--- src/rtl/reg_bus_master_if.sv ---
// Command, register-bus and response signals of reg_bus_master.
//   command : cmd_valid/cmd_ready handshake with cmd_write, cmd_addr, cmd_wdata
//   bus     : addr, wdata, wen, ren out; rdata in
//   response: rsp_valid/rsp_ready handshake with rsp_addr, rsp_rdata
//   status  : busy
// Modport master is the bus initiator view; slave is the environment view
// (command source, register block and response consumer together).
interface reg_bus_master_if #(
  parameter int ADDR_W = 8,
  parameter int DATA_W = 32
) ();
  logic              cmd_valid;
  logic              cmd_ready;
  logic              cmd_write;
  logic [ADDR_W-1:0] cmd_addr;
  logic [DATA_W-1:0] cmd_wdata;
  logic [ADDR_W-1:0] addr;
  logic [DATA_W-1:0] wdata;
  logic              wen;
  logic              ren;
  logic [DATA_W-1:0] rdata;
  logic              rsp_valid;
  logic              rsp_ready;
  logic [ADDR_W-1:0] rsp_addr;
  logic [DATA_W-1:0] rsp_rdata;
  logic              busy;

  modport master (
    input  cmd_valid, cmd_write, cmd_addr, cmd_wdata, rdata, rsp_ready,
    output cmd_ready, addr, wdata, wen, ren, rsp_valid, rsp_addr, rsp_rdata, busy
  );

  modport slave (
    output cmd_valid, cmd_write, cmd_addr, cmd_wdata, rdata, rsp_ready,
    input  cmd_ready, addr, wdata, wen, ren, rsp_valid, rsp_addr, rsp_rdata, busy
  );
endinterface

--- src/rtl/reg_bus_master.sv ---
// Register-bus initiator. Commands are queued in a FIFO_DEPTH-entry FIFO and
// issued one at a time as single-cycle wen/ren strobes; read data is captured
// RD_LATENCY cycles after the ren cycle and returned on the response port.
// Ports:
//   clk     : single rising-edge clock
//   reset_n : asynchronous active-low reset (aborts any transaction, flushes FIFO)
//   bus     : reg_bus_master_if.master (command, register bus, response, busy)
// Parameters: ADDR_W, DATA_W, FIFO_DEPTH (power of two, >= 2),
//             RD_LATENCY (0..3).
module reg_bus_master #(
  parameter int ADDR_W     = 8,
  parameter int DATA_W     = 32,
  parameter int FIFO_DEPTH = 4,
  parameter int RD_LATENCY = 1
) (
  input logic              clk,
  input logic              reset_n,
  reg_bus_master_if.master bus
);
  localparam int PTR_W = $clog2(FIFO_DEPTH);

  typedef enum logic [2:0] {
    S_IDLE,
    S_WRITE,
    S_READ,
    S_WAIT,
    S_RESP
  } state_e;

  state_e            state_q, state_d;

  logic [PTR_W-1:0]  wr_ptr_q, rd_ptr_q;
  logic [PTR_W:0]    count_q, count_d;
  logic              fifo_write_q [FIFO_DEPTH];
  logic [ADDR_W-1:0] fifo_addr_q  [FIFO_DEPTH];
  logic [DATA_W-1:0] fifo_wdata_q [FIFO_DEPTH];

  logic              push, pop, full, empty;

  logic [ADDR_W-1:0] addr_q, addr_d;
  logic [DATA_W-1:0] wdata_q, wdata_d;
  logic              wen_q, wen_d;
  logic              ren_q, ren_d;
  logic              rsp_valid_q, rsp_valid_d;
  logic [ADDR_W-1:0] rsp_addr_q, rsp_addr_d;
  logic [DATA_W-1:0] rsp_rdata_q, rsp_rdata_d;
  logic [1:0]        lat_q, lat_d;

  // cmd_ready does not look ahead at a same-cycle pop, so a full FIFO
  // always refuses for one cycle even while the head is being popped.
  assign full  = (count_q == (PTR_W+1)'(FIFO_DEPTH));
  assign empty = (count_q == '0);
  assign push  = bus.cmd_valid && !full;

  assign count_d = count_q + {{PTR_W{1'b0}}, push} - {{PTR_W{1'b0}}, pop};

  // FIFO storage carries no reset; only pointers and count define its content.
  always_ff @(posedge clk) begin
    if (push) begin
      fifo_write_q[wr_ptr_q] <= bus.cmd_write;
      fifo_addr_q[wr_ptr_q]  <= bus.cmd_addr;
      fifo_wdata_q[wr_ptr_q] <= bus.cmd_wdata;
    end
  end

  always_ff @(posedge clk or negedge reset_n) begin
    if (!reset_n) begin
      state_q     <= S_IDLE;
      wr_ptr_q    <= '0;
      rd_ptr_q    <= '0;
      count_q     <= '0;
      lat_q       <= '0;
      addr_q      <= '0;
      wdata_q     <= '0;
      wen_q       <= 1'b0;
      ren_q       <= 1'b0;
      rsp_valid_q <= 1'b0;
      rsp_addr_q  <= '0;
      rsp_rdata_q <= '0;
    end else begin
      state_q     <= state_d;
      count_q     <= count_d;
      lat_q       <= lat_d;
      addr_q      <= addr_d;
      wdata_q     <= wdata_d;
      wen_q       <= wen_d;
      ren_q       <= ren_d;
      rsp_valid_q <= rsp_valid_d;
      rsp_addr_q  <= rsp_addr_d;
      rsp_rdata_q <= rsp_rdata_d;
      if (push) wr_ptr_q <= wr_ptr_q + PTR_W'(1);
      if (pop)  rd_ptr_q <= rd_ptr_q + PTR_W'(1);
    end
  end

  // Bus outputs are registered, so each branch computes the value the bus
  // shows during the state being entered: the pop in IDLE already loads the
  // strobe, address and data seen throughout WRITE/READ.
  always_comb begin
    state_d     = state_q;
    pop         = 1'b0;
    lat_d       = lat_q;
    addr_d      = addr_q;
    wdata_d     = wdata_q;
    wen_d       = 1'b0;
    ren_d       = 1'b0;
    rsp_valid_d = rsp_valid_q;
    rsp_addr_d  = rsp_addr_q;
    rsp_rdata_d = rsp_rdata_q;
    case (state_q)
      S_IDLE: begin
        addr_d  = '0;
        wdata_d = '0;
        if (!empty) begin
          pop    = 1'b1;
          addr_d = fifo_addr_q[rd_ptr_q];
          if (fifo_write_q[rd_ptr_q]) begin
            wdata_d = fifo_wdata_q[rd_ptr_q];
            wen_d   = 1'b1;
            state_d = S_WRITE;
          end else begin
            ren_d   = 1'b1;
            state_d = S_READ;
          end
        end
      end
      S_WRITE: begin
        addr_d  = '0;
        wdata_d = '0;
        state_d = S_IDLE;
      end
      S_READ: begin
        if (RD_LATENCY == 0) begin
          rsp_valid_d = 1'b1;
          rsp_addr_d  = addr_q;
          rsp_rdata_d = bus.rdata;
          addr_d      = '0;
          state_d     = S_RESP;
        end else begin
          lat_d   = 2'(RD_LATENCY);
          state_d = S_WAIT;
        end
      end
      S_WAIT: begin
        // addr holds here so the register block may decode it late.
        lat_d = lat_q - 2'd1;
        if (lat_q == 2'd1) begin
          rsp_valid_d = 1'b1;
          rsp_addr_d  = addr_q;
          rsp_rdata_d = bus.rdata;
          addr_d      = '0;
          state_d     = S_RESP;
        end
      end
      S_RESP: begin
        addr_d  = '0;
        wdata_d = '0;
        if (bus.rsp_ready) begin
          rsp_valid_d = 1'b0;
          state_d     = S_IDLE;
        end
      end
      default: state_d = S_IDLE;
    endcase
  end

  assign bus.cmd_ready = !full;
  assign bus.addr      = addr_q;
  assign bus.wdata     = wdata_q;
  assign bus.wen       = wen_q;
  assign bus.ren       = ren_q;
  assign bus.rsp_valid = rsp_valid_q;
  assign bus.rsp_addr  = rsp_addr_q;
  assign bus.rsp_rdata = rsp_rdata_q;
  assign bus.busy      = !empty || (state_q != S_IDLE);
endmodule
--- src/flat_wrapper.sv ---
// flat-port wrapper written by rule: the top's interface ports become plain ports
module reg_bus_master_flat 
#(
  parameter int ADDR_W     = 8,
  parameter int DATA_W     = 32,
  parameter int FIFO_DEPTH = 4,
  parameter int RD_LATENCY = 1
)
  (clk, reset_n, bus_cmd_valid, bus_cmd_write, bus_cmd_addr, bus_cmd_wdata, bus_rdata, bus_rsp_ready, bus_cmd_ready, bus_addr, bus_wdata, bus_wen, bus_ren, bus_rsp_valid, bus_rsp_addr, bus_rsp_rdata, bus_busy);
  reg_bus_master_if #(.ADDR_W(ADDR_W), .DATA_W(DATA_W)) bus_i ();
  input logic clk;
  input logic reset_n;
  input wire logic [$bits(bus_i.cmd_valid)-1:0] bus_cmd_valid;
  input wire logic [$bits(bus_i.cmd_write)-1:0] bus_cmd_write;
  input wire logic [$bits(bus_i.cmd_addr)-1:0] bus_cmd_addr;
  input wire logic [$bits(bus_i.cmd_wdata)-1:0] bus_cmd_wdata;
  input wire logic [$bits(bus_i.rdata)-1:0] bus_rdata;
  input wire logic [$bits(bus_i.rsp_ready)-1:0] bus_rsp_ready;
  output wire logic [$bits(bus_i.cmd_ready)-1:0] bus_cmd_ready;
  output wire logic [$bits(bus_i.addr)-1:0] bus_addr;
  output wire logic [$bits(bus_i.wdata)-1:0] bus_wdata;
  output wire logic [$bits(bus_i.wen)-1:0] bus_wen;
  output wire logic [$bits(bus_i.ren)-1:0] bus_ren;
  output wire logic [$bits(bus_i.rsp_valid)-1:0] bus_rsp_valid;
  output wire logic [$bits(bus_i.rsp_addr)-1:0] bus_rsp_addr;
  output wire logic [$bits(bus_i.rsp_rdata)-1:0] bus_rsp_rdata;
  output wire logic [$bits(bus_i.busy)-1:0] bus_busy;
  assign bus_i.cmd_valid = bus_cmd_valid;
  assign bus_i.cmd_write = bus_cmd_write;
  assign bus_i.cmd_addr = bus_cmd_addr;
  assign bus_i.cmd_wdata = bus_cmd_wdata;
  assign bus_i.rdata = bus_rdata;
  assign bus_i.rsp_ready = bus_rsp_ready;
  assign bus_cmd_ready = bus_i.cmd_ready;
  assign bus_addr = bus_i.addr;
  assign bus_wdata = bus_i.wdata;
  assign bus_wen = bus_i.wen;
  assign bus_ren = bus_i.ren;
  assign bus_rsp_valid = bus_i.rsp_valid;
  assign bus_rsp_addr = bus_i.rsp_addr;
  assign bus_rsp_rdata = bus_i.rsp_rdata;
  assign bus_busy = bus_i.busy;
  reg_bus_master #(.ADDR_W(ADDR_W), .DATA_W(DATA_W), .FIFO_DEPTH(FIFO_DEPTH), .RD_LATENCY(RD_LATENCY)) u_core (.clk(clk), .reset_n(reset_n), .bus(bus_i));
endmodule
--- config.mk ---
export PLATFORM = ihp-sg13g2
export DESIGN_NAME = reg_bus_master_flat
export DESIGN_NICKNAME = d
export VERILOG_FILES = /design/src/rtl/reg_bus_master_if.sv /design/src/rtl/reg_bus_master.sv /design/src/flat_wrapper.sv
export SDC_FILE = /design/constraint.sdc
export NUM_CORES = 1
export LEC_CHECK = 0
export BUFFER_PORTS_ARGS = -buffer_cell sg13g2_buf_2
export CELL_PAD_IN_SITES_DETAIL_PLACEMENT = 1
export CELL_PAD_IN_SITES_GLOBAL_PLACEMENT = 2
export CORE_MARGIN = 20
export CORE_UTILIZATION = 39
export DETAILED_ROUTE_END_ITERATION = 8
export PLACE_DENSITY = 0.87
export SYNTH_ARGS = -nofsm -noshare
export SYNTH_HDL_FRONTEND = slang
export SYNTH_SLANG_ARGS = --single-unit
export TNS_END_PERCENT = 1
--- constraint.sdc ---
create_clock -name clk -period 0.9 [get_ports clk]
set_input_delay 0.18 -clock clk [delete_from_list [all_inputs] [get_ports clk]]
set_output_delay 0.18 -clock clk [all_outputs]
set_load 0.005 [all_outputs]
# --- Word-level counts from Yosys, hierarchy flattened ---
# Memory sizes are Yosys's and may differ from the RTL's.
# Cells that the tools add are included.
word_totals:
  n_memories: 3
  wordCells: 70
  in_bits: 77
  ramBits: 164
  register_bits: 95
classes:
  muxes: 25
  add_sub_neg: 5
  eq_ne: 9
  reduce_logical: 16
memory_table:
  columns: ["name", "depth", "word_bits", "rd", "rd_clocked_by_memory_dff", "wr", "line", "source"]
  rows:
  - ["u_core.fifo_wdata_q", 4, 32, 1, 0, 1, "reg_bus_master.sv:36", "logic [DATA_W-1:0] fifo_wdata_q [FIFO_DEPTH];"]
  - ["u_core.fifo_addr_q", 4, 8, 1, 0, 1, "reg_bus_master.sv:35", "logic [ADDR_W-1:0] fifo_addr_q [FIFO_DEPTH];"]
  - ["u_core.fifo_write_q", 4, 1, 1, 0, 1, "reg_bus_master.sv:34", "logic fifo_write_q [FIFO_DEPTH];"]
op_table:
  columns: ["op", "n"]
  rows:
  - ["32-bit 2-to-1 mux", 2]
  - ["32-bit case mux with 2 select lines", 1]
  - ["8-bit case mux with 3 select lines", 1]
  - ["8-bit 2-to-1 mux", 2]
  - ["1-bit 2-to-1 mux", 12]
  - ["3-bit case mux with 4 select lines", 1]
  - ["3-bit 2-to-1 mux", 3]
  - ["3-bit by 2-bit == test with 1-bit output, second input constant", 2]
  - ["3-bit == test, second input constant", 2]
  - ["3-bit zero test", 2]
  - ["3-bit AND reduction", 2]
  - ["2-bit nonzero test", 3]
  - ["3-bit nonzero test", 2]
  - ["2-bit by 1-bit adder with 2-bit output, second input constant", 2]
  - ["2-bit inequality test, second input constant", 2]
  - ["2-bit case mux with 2 select lines", 1]
  - ["2-bit AND reduction", 2]
  - ["3-bit by 1-bit adder with 3-bit output", 1]
  - ["3-bit by 1-bit == test with 1-bit output, second input constant", 1]
  - ["3-bit by 1-bit subtractor with 3-bit output", 1]
  - ["2-bit by 1-bit == test with 1-bit output, second input constant", 1]
  - ["1-bit zero test", 2]
  - ["2-bit 2-to-1 mux", 1]
  - ["2-bit by 1-bit inequality test with 1-bit output, second input constant", 1]
  - ["5 further kinds", 5]

# --- Longest topological paths before layout ---
# Gate-level depths: netlist of run 1.
depth:
  depth_word: 5
  ltp_mapped: 8
  depth_no_buf: 4

# --- Worst setup path after synthesis of run 1 ---
# No wires, ideal clock.
synth_timing:
  path_kind: "flip-flop to flip-flop"
  from: "reg u_core.count_q[0]"
  to: "mem u_core.fifo_addr_q[0][0]"
  path_stages_with_launch: 8
  path_buffers: 3
  setup_ns: 0.122
  path_slack_ns: -0.108
  t_arrival_ns: 0.886
  t_required_ns: 0.778
  path_cell_list: "dfrbpq_1 -> buf_8 -> nor2_2 -> a21o_1 -> nor3_1 -> buf_4 -> buf_8 -> mux2_1"
synth_between:
  elab_chain_len: 5
synth_lines:
  columns: ["item", "line", "source"]
  rows:
  - ["from (decl)", "reg_bus_master.sv:33", "logic [PTR_W:0] count_q, count_d;"]
  - ["from (signal assigned)", "reg_bus_master.sv:82", "count_q <= count_d;"]
  - ["3-bit == test", "reg_bus_master.sv:51", "assign full = (count_q == (PTR_W+1)'(FIFO_DEPTH));"]
  - ["1-bit zero test", "reg_bus_master.sv:53", "assign push = bus.cmd_valid && !full;"]
  - ["1-bit logical AND", "reg_bus_master.sv:53", null]
  - ["1-bit 2-to-1 mux", "reg_bus_master.sv:59", "if (push) begin"]
  - ["1-bit 2-to-1 mux (implied by the code)", "reg_bus_master.sv:61", "fifo_addr_q[wr_ptr_q] <= bus.cmd_addr;"]
  - ["to (decl)", "reg_bus_master.sv:35", null]
# No other way between the ends.

# --- Worst setup path in the final report of run 1 ---
layout_timing:
  from: "reg u_core.state_q[0]"
  to: "out bus_busy"
layout_between:
  elab_chain_len: 2
layout_lines:
  columns: ["item", "line", "source"]
  rows:
  - ["from (decl)", "reg_bus_master.sv:30", "state_e state_q, state_d;"]
  - ["from (signal assigned)", "reg_bus_master.sv:81", "state_q <= state_d;"]
  - ["3-bit nonzero test", "reg_bus_master.sv:175", "assign bus.busy = !empty || (state_q != S_IDLE);"]
  - ["1-bit logical OR", "reg_bus_master.sv:175", null]
  - ["to (decl)", "flat_wrapper.sv:27", "output wire logic [$bits(bus_i.busy)-1:0] bus_busy;"]
# No other way between the ends.

==> results of run 1 <==
[what timing repair did]
item                       in CTS  in global routing
pin swaps                       6                  9
hold buffers                    0                  0
setup buffers                  13                  9
gates resized for setup        56                 23
setup endpoints to repair     248                255
[sequential cells by signal (all words and copies together) (netlist names), 3 cells and up]
name,count
u_core.bus.wdata,32
u_core.bus.rsp_rdata,32
u_core.count_q,3
u_core.fifo_addr_q,32
u_core.bus.rsp_addr,8
u_core.fifo_wdata_q,128
u_core.bus.addr,8
u_core.fifo_write_q,4
u_core.state_q,3
[through the flow]
step | cells | setup slack (ps) | total power [uW] | hold slack (ps) | TNS [ps]
3_3_place_gp | 1110 | -222 | 38600 | 296 | -31780
4_1_cts | 1173 | -205 | 50700 | 34.3 | -26700
6_report | 1182 | -232 | 50700 | 61.4 | -27490
2_1_floorplan | 877 | -96.6 | 34400 | 277 | -15930
3_5_place_dp | 1110 | -223 | 38900 | 305 | -33420
5_1_grt | 1182 | -306 | 52900 | 22.1 | -44260
[routing by layer]
layer | wire, um | global-route usage
Metal2 | 20100 | 0.162
Metal3 | 18700 | 0.120
Metal4 | 152 | 0
Metal5 | 0 | 0
[power by group]
| part | switching (uW) | internal, uW |
|---|---|---|
| Clock | 3510 | 7320 |
| Combinational | 5140 | 9510 |
| Sequential | 1940 | 23300 |
[kinds of logic (layout without fill, tap and decap cells)]
logic type,Yosys count,count (layout),share of synthesized area
compound gates,59,59,0.0333
xor+xnor,4,4,0.00283
buf+inv,66,371,0.0530
flops,259,259,0.618
mux,247,247,0.258
other cells,1,164,0.000354
simple gates,78,78,0.0339
[placed cells by master (no fill, tap or decap), drive strengths merged]
cell type  count
inv           13
xor2           1
o21ai         15
a21o          35
or2            1
and3           1
and2           2
xnor2          3
nand3b         1
tiehi        164
nand3          4
mux2         206
a221oi         2
nor3           9
buf          358
nand2         20
or3            1
dfrbpq       259
nor2b         33
mux4          41
nor2           4
a21oi          7
nand2b         2
[cell type report]
cell class | instances | area share
sequential | 259 | 0.478
multi-input combinational | 388 | 0.256
clock buffer | 50 | 0.0780
inverter | 13 | 0.00287
tie | 164 | 0.0448
timing repair buffer | 308 | 0.140
[critical path, stage by stage (launching register included)]
cell      delay [ps]
dfrbpq_2         200
buf_8             80
nor3_2           110
buf_2            120
nand2_2           60
buf_8             80
[worst paths after layout]
path / slack (ps) / cells past startpoint / from / to
min in group asynchronous: 180 / 2 / reset_n / u_core.bus.rsp_rdata[8]$_DFFE_PN0P_
max: -230 / 5 / u_core.state_q[0]$_DFFE_PN0P_ / bus_busy
max in group asynchronous: 470 / 3 / reset_n / u_core.count_q[2]$_DFF_PN0_
min reg2reg: 310 / 2 / u_core.bus.addr[4]$_DFFE_PN0P_ / u_core.bus.addr[4]$_DFFE_PN0P_
max reg2reg: -170 / 9 / u_core.count_q[2]$_DFF_PN0_ / u_core.bus.wdata[3]$_DFFE_PN0P_
min: 60 / 2 / bus_rdata[2] / u_core.bus.rsp_rdata[2]$_DFFE_PN0P_
==> impl_metrics.json, run 1 <==
{
  "root_buffer": "buf_8",
  "rows": 59,
  "setup_viol": 251,
  "synth_top_area_frac": 0.618,
  "hpwl_um": 28900,
  "finalHoldViolCount": 0,
  "ys_types": 32,
  "num-fill-cells": 2931,
  "diodes": 0,
  "drive_above_1_share": 0.293,
  "synthTopCellsByArea": "dfrbpq_1, mux2_1, mux4_1",
  "synth-seq-area-share": 0.618,
  "power_density_mw_per_mm2": 1910,
  "h-tree-depth": 3,
  "wl_um": 38900,
  "port-buffer-count": 161,
  "arrival_ps": 950,
  "syn_avg_cell_area_sq_um": 28.7,
  "multi_input_area_sq_mm": 0.00681,
  "grt_usage": 0.0695,
  "rsz0062_at_grt": "true",
  "skew_ps": 7.56,
  "crit_type": "flop to primary output",
  "io_pins": 162,
  "grt-ovfl-total": 0,
  "antenna_found_initial": 0,
  "wl_per_cell_um": 32.9,
  "hold_path_class": "primary input to flop",
  "fp.dieH_um": 269,
  "ys_seq_elements": 259,
  "cap_violations": 0,
  "synth_area_leader_cell": "dfrbpq_1",
  "clk_pin_slew_ps": 30,
  "clock-sinks": 259,
  "firstDrtPassIters": 4,
  "endpoint_kind": "primary output",
  "place_congestion": 0.564,
  "synthFlopType": "dfrbpq_1",
  "die_w_um": 269,
  "n_tap_cell": 0,
  "final-seq-area_sq_mm": 0.0127,
  "drv_fanout": 0,
  "synthesis.area_sq_mm": 0.0205,
  "dpl-instance-area_sq_mm": 0.0239,
  "fin_crit_sh": 1.26,
  "grt_pass1_vias": 7658,
  "worstMarginPinSlew_ps": 187,
  "p_leak_uw": 1.67,
  "ant_nets": 0,
  "status": "complete, but fails checks",
  "cts_buffer_depth": 3,
  "syn_inst": 714,
  "crit_fanout": 4,
  "fin_util": 0.520,
  "slew_headroom": 0.925,
  "synth_warnings": 1,
  "vias": 6661,
  "syn2layout_area_growth_pct": 29.4,
  "worstSetupStartpointType": "flop",
  "drtIter0Drc": 251,
  "yosysMostFrequentCell": "dfrbpq_1",
  "post-route-drc-count": 0,
  "tritoncts": "done",
  "fin_nets": 1253,
  "core_area_sq_mm": 0.0511,
  "irDropWorstVdd_v": 0.0221,
  "dieArea_sq_mm": 0.0726,
  "cts-buffers-inserted": 42,
  "post-route-min-period_ps": 1130,
  "start_util": 0.402,
  "synth_common_cells": "dfrbpq_1, mux2_1, mux4_1",
  "violations": "setup timing",
  "vias_per_cell": 5.64,
  "fmax_ghz": 0.883,
  "cp_data_required_time_ps": 720,
  "grt_max_degree": 9,
  "fin_ws_ps": -232,
  "grt_pass1_wl_um": 58400,
  "slew_violations": 0,
  "worstSkewPairLatency_ps": 310,
  "stdcell_area_sq_mm": 0.0266
}
No activity file was read; power rests on OpenSTA's default activity.
==> inputs of run 2 (changes only) <==
Settings changed: BUFFER_PORTS_ARGS -buffer_cell sg13g2_buf_2 to unset, CORE_UTILIZATION 39 to 40, DONT_BUFFER_PORTS set to 1, PLACE_DENSITY 0.87 to 0.84, SKIP_CTS_REPAIR_TIMING set to 1.
==> run 2 against run 1 <==
The flow finishes with violations (hold timing, fanout limit, setup timing); sequential share of layout area increased by 0.77 points; worst setup slack better by 60 ps; design area is 1.6% lower; via count shrank 4.7%; first-iteration DRC count is 39% lower; clock power barely moved; global-route usage shrank 0.22 points; non-clock buffer count decreased by 117; critical path depth decreased by 1; worst hold slack lost 67 ps; clock-buffer cell count did not move.
==> impl_metrics.json, run 2 (synthesis results as in run 1) <==
{
  "fmax_ghz": 0.933,
  "fin_util": 0.518,
  "clk_pin_slew_ps": 30,
  "final-seq-area_sq_mm": 0.0127,
  "reg2regPathDepth": 8,
  "port-buffer-count": 0,
  "largest_register": "u_core.fifo_wdata_q",
  "fin_crit_sh": 1.19,
  "fp.dieH_um": 266,
  "cp.depth": 4,
  "firstDrtPassIters": 4,
  "antenna_found_initial": 0,
  "grt_max_degree": 96,
  "status": "complete, but fails checks",
  "fin_tns_setup_ps": -23770,
  "place_congestion": 0.589,
  "drv_fanout": 1,
  "slew_headroom": 0.860,
  "p_leak_uw": 1.68,
  "fin_ws_ps": -172,
  "critPathBufInv": 2,
  "power_switching_uw": 10300,
  "worstSetupStartpointType": "flop",
  "cp_data_required_time_ps": 720,
  "crit_type": "flop to primary output",
  "regToRegEndpoint": "u_core.bus.wdata[23]$_DFFE_PN0P_",
  "grt_usage": 0.0673,
  "irDropWorstVdd_v": 0.0146,
  "core_area_sq_mm": 0.0504,
  "crit_fanout": 7,
  "crit_chain": "buf_4 -> nor3_2 -> buf_2 -> nand2_2",
  "design_power_total_uw": 49700,
  "worstSkewPairLatency_ps": 310,
  "cp_slowest_cell": "dfrbpq_2",
  "grt_pass1_vias": 6833,
  "p_seq_frac": 0.516,
  "root_buffer": "buf_8",
  "grt_pass1_wl_um": 55000,
  "hold_path_class": "primary input to asynchronous set/reset pin",
  "setup_viol": 244,
  "slowest_delay_ps": 190,
  "diodes": 0,
  "cap_violations": 0,
  "preCtsSetupSlack_ps": -166,
  "wl_um": 38500,
  "crit_path_start": "u_core.count_q[1]$_DFF_PN0_",
  "multi_input_area_sq_mm": 0.00677,
  "largest_reg_flops": 128,
  "p_comb_frac": 0.265,
  "tritoncts": "done",
  "p_clk_frac": 0.219,
  "num-fill-cells": 2844,
  "drive_above_1_share": 0.147,
  "hpwl_um": 27000,
  "p_int_uw": 39400,
  "drtIter0Drc": 153,
  "r2r_start": "u_core.count_q[1]$_DFF_PN0_",
  "final_cell_mix": "dfrbpq_1, mux2_1, tiehi, dlygate4sd3_1, buf_8",
  "h-tree-depth": 3,
  "rsz0062_at_grt": "true",
  "vias": 6351,
  "die_w_um": 266,
  "fin_hold_ws_ps": -5.29,
  "io_pins": 162,
  "clock-sinks": 259,
  "vias_per_cell": 5.96,
  "fin_nets": 1136,
  "rows": 59,
  "n_tap_cell": 0,
  "ant_nets": 0,
  "endpoint_kind": "primary output",
  "r2r_slack_ps": -160,
  "syn2layout_area_growth_pct": 27.4,
  "final_common_cell": "dfrbpq_1",
  "arrival_ps": 890,
  "post-route-drc-count": 0,
  "switching_share": 0.207,
  "finalHoldViolCount": 5,
  "cts_buffer_depth": 3,
  "violations": "hold timing, fanout limit, setup timing",
  "post-route-min-period_ps": 1070,
  "skew_ps": 6.54,
  "dieArea_sq_mm": 0.0710,
  "crit_family": "buffers and inverters",
  "slew_violations": 0,
  "power_density_mw_per_mm2": 1900,
  "grt-ovfl-total": 0,
  "endpoint": "bus_busy",
  "worstMarginPinSlew_ps": 352,
  "cts-buffers-inserted": 42,
  "wl_per_cell_um": 36.1,
  "start_util": 0.407
}
==> run 2: changes by cell type in the layout (fill, tap and decap cells not counted), moves of 3 or more <==
cell / previous run / this run
nor3_2: 7 / 4
buf_1: 40 / 28
buf_8: 61 / 52
dlygate4sd3_1: 0 / 78
buf_16: 45 / 51
nor3_1: 2 / 5
buf_2: 196 / 15
==> run 2: routing by layer <==
layer	up-vias	wire [um]	track usage
Metal3	28	18500	0.120
Metal5	-	0	0
Metal4	0	140	0.000241
Metal2	2961	19800	0.152
Metal1	3362	-	-
==> run 2: how the worst min path moves through the flow <==
| stage | endpoint | depth (start not counted) |
|---|---|---|
| 2_1_floorplan | u_core.bus.addr[0]$_DFFE_PN0P_ | 0 |
| 3_3_place_gp | u_core.fifo_addr_q[0][2]$_DFFE_PP_ | 1 |
| 3_5_place_dp | u_core.fifo_addr_q[0][2]$_DFFE_PP_ | 1 |
| 4_1_cts | u_core.fifo_addr_q[1][5]$_DFFE_PP_ | 1 |
| 5_1_grt | u_core.bus.rsp_rdata[4]$_DFFE_PN0P_ | 0 |
| 6_report | u_core.bus.rsp_rdata[4]$_DFFE_PN0P_ | 0 |
==> run 2: cell type report <==
cell class                      count  area share
Clock buffer                       50      0.0793
Inverter                           13     0.00292
Multi-Input combinational cell    388       0.259
Sequential cell                   259       0.486
Tie cell                          164      0.0455
Timing Repair Buffer              191       0.127
==> run 2: metrics by stage <==
stage               hold WS (ps)  area, sq um  cells
floorplan                    277        21800    877
global placement             308        22400    930
detailed placement           310        22400    930
CTS                        -27.7        24500    980
global route                23.1        26100   1065
finish                     -5.29        26100   1065
==> run 2: power groups by stage <==
stage	logic, uW	registers (uW)	clock network (uW)
2_1_floorplan	9770	24600	0
3_3_place_gp	12200	25700	0
4_1_cts	12500	25700	11000
6_report	13200	25700	10900
5_1_grt	14200	26200	11400
3_5_place_dp	12400	25800	0
==> inputs of run 3 (changes only) <==
--- a/constraint.sdc
+++ b/constraint.sdc
@@ -3,2 +3,2 @@
 set_output_delay 0.18 -clock clk [all_outputs]
-set_load 0.005 [all_outputs]
+set_load 0.1 [all_outputs]
==> run 3 against run 2 <==
Critical path type unchanged; flip-flop and latch count did not move; sequential share of layout area fell by 2.9 points; the run ends with hold timing, setup timing unresolved; design area rose by 6.3%; sequential power barely moved.
==> impl_metrics.json, run 3 (synthesis results as in run 1) <==
{
  "final_common_cell": "dfrbpq_1",
  "ant_nets": 0,
  "largest_register": "u_core.fifo_wdata_q",
  "vias": 6734,
  "io_pins": 162,
  "critPathBufInv": 3,
  "drtIter0Drc": 260,
  "metal4WireLength_um": 247,
  "worstSkewPairLatency_ps": 310,
  "worstSetupStartpointType": "flop",
  "rows": 59,
  "setup_viol": 252,
  "rsz0062_at_grt": "true",
  "slew_violations": 0,
  "wl_per_cell_um": 35.3,
  "endpoint_kind": "primary output",
  "clk_pin_slew_ps": 30,
  "finalHoldViolCount": 1,
  "violations": "hold timing, setup timing",
  "n_tap_cell": 0,
  "fin_nets": 1227,
  "crit_type": "flop to primary output",
  "skew_ps": 4.67,
  "cts_buffer_depth": 3,
  "crit_family": "buffers and inverters",
  "core_area_sq_mm": 0.0504,
  "diodes": 0,
  "worstMarginPinSlew_ps": 208,
  "die_w_um": 266,
  "num-fill-cells": 2738,
  "fin_hold_ws_ps": -5.60,
  "wl_metal3_um": 18400,
  "clock-sinks": 259,
  "crit_fanout": 5,
  "grt-ovfl-total": 0,
  "irDropWorstVdd_v": 0.0348,
  "drive_above_1_share": 0.213,
  "cp_common_cell": "buf_2",
  "grt_pass1_wl_um": 57100,
  "dieArea_sq_mm": 0.0710,
  "cp_slowest_cell": "dfrbpq_2",
  "power_density_mw_per_mm2": 2090,
  "fin_ws_ps": -275,
  "start_util": 0.407,
  "cp_data_required_time_ps": 720,
  "place_congestion": 0.590,
  "wl_um": 40800,
  "grt_util_metal3": 0.119,
  "firstDrtPassIters": 4,
  "hold_path_class": "primary input to asynchronous set/reset pin",
  "h-tree-depth": 3,
  "drt-metal2-wl_um": 22200,
  "largest_reg_flops": 128,
  "top_usage_layer": "Metal2",
  "tritoncts": "done",
  "grt_pass1_vias": 7390,
  "fp.dieH_um": 266,
  "metal4_usage": 0.000483,
  "p_leak_uw": 1.61,
  "post-route-drc-count": 0,
  "antenna_found_initial": 0,
  "vias_per_cell": 5.83,
  "syn2layout_area_growth_pct": 35.5,
  "crit_chain": "buf_2 -> nor3_2 -> buf_2 -> nand2_2 -> buf_8",
  "port-buffer-count": 0,
  "fin_crit_sh": 1.31,
  "status": "complete, but fails checks",
  "fmax_ghz": 0.851,
  "hpwl_um": 27500,
  "drv_fanout": 0,
  "arrival_ps": 1000,
  "grt_usage": 0.0693,
  "final_cell_mix": "dfrbpq_1, mux2_1, tiehi, buf_8, dlygate4sd3_1",
  "slowest_delay_ps": 210,
  "cts-buffers-inserted": 42,
  "fin_util": 0.551,
  "metal2_usage": 0.161,
  "root_buffer": "buf_8",
  "cap_violations": 0,
  "grt_max_degree": 96,
  "slew_headroom": 0.917,
  "post-route-min-period_ps": 1180
}
==> run 3: cell types whose count changed in the layout (fill, tap and decap cells not counted), sizes merged <==
| cell | before | now |
|---|---|---|
| dlygate4sd3 | 78 | 77 |
| buf | 163 | 255 |
==> run 3: final timing paths <==
path                                                startpoint                                   end  slack, ps  cells after the start
max                              u_core.state_q[0]$_DFFE_PN0P_                              bus_busy       -280                      5
min                                                    reset_n  u_core.bus.rsp_rdata[22]$_DFFE_PN0P_         -6                      0
max reg2reg                        u_core.count_q[2]$_DFF_PN0_   u_core.fifo_wdata_q[1][7]$_DFFE_PP_       -170                      6
min reg2reg                u_core.fifo_wdata_q[1][6]$_DFFE_PP_   u_core.fifo_wdata_q[1][6]$_DFFE_PP_        320                      1
max in group asynchronous                              reset_n       u_core.bus.wdata[5]$_DFFE_PN0P_        350                      1
min in group clk                                 bus_rsp_ready      u_core.bus.rsp_valid$_DFFE_PN0P_         80                      3
==> run 3: through the flow <==
step | power [uW] | area (sq um) | cells | TNS [ps] | setup slack [ps]
detailed placement | 44600 | 23300 | 1024 | -26260 | -179
global placement | 44100 | 23300 | 1024 | -21490 | -182
CTS | 55600 | 25300 | 1074 | -32490 | -416
global route | 60200 | 27800 | 1156 | -46920 | -338
finish | 58100 | 27800 | 1156 | -28200 | -275
floorplan | 39700 | 21800 | 877 | -16300 | -96.9
==> run 3: report_power, final <==
group	switching, uW	internal, uW	total, uW
Sequential	2290	23300	25600
Clock	3580	7320	10900
Combinational	10400	11200	21600
Total	16300	41800	58100
==> run 3: worst reg2reg max path: cells and delay by family, from the launching register on <==
kind                   cells  stage delay [ps]
AOI/OAI and AO/OA          1              100
buffers and inverters      3              360
DFF                        1              190
muxes                      1              140
and+or+nand+nor            1              170
==> run 3: metal layers <==
layer | vias up | part of all wire
Metal5 | - | 0
Metal4 | 0 | 0.0060
Metal3 | 32 | 0.45
Metal2 | 3160 | 0.54
Metal1 | 3542 | -
==> run 3: layout make-up <==
class | count | area [sq um] | area share
flip-flops and latches | 259 | 12700 | 0.457
clock buffers | 50 | 2070 | 0.0745
multi-input cells | 388 | 6770 | 0.243
inverters | 13 | 76.2 | 0.00274
repair buffers | 282 | 4980 | 0.179
tie cells | 164 | 1190 | 0.0428
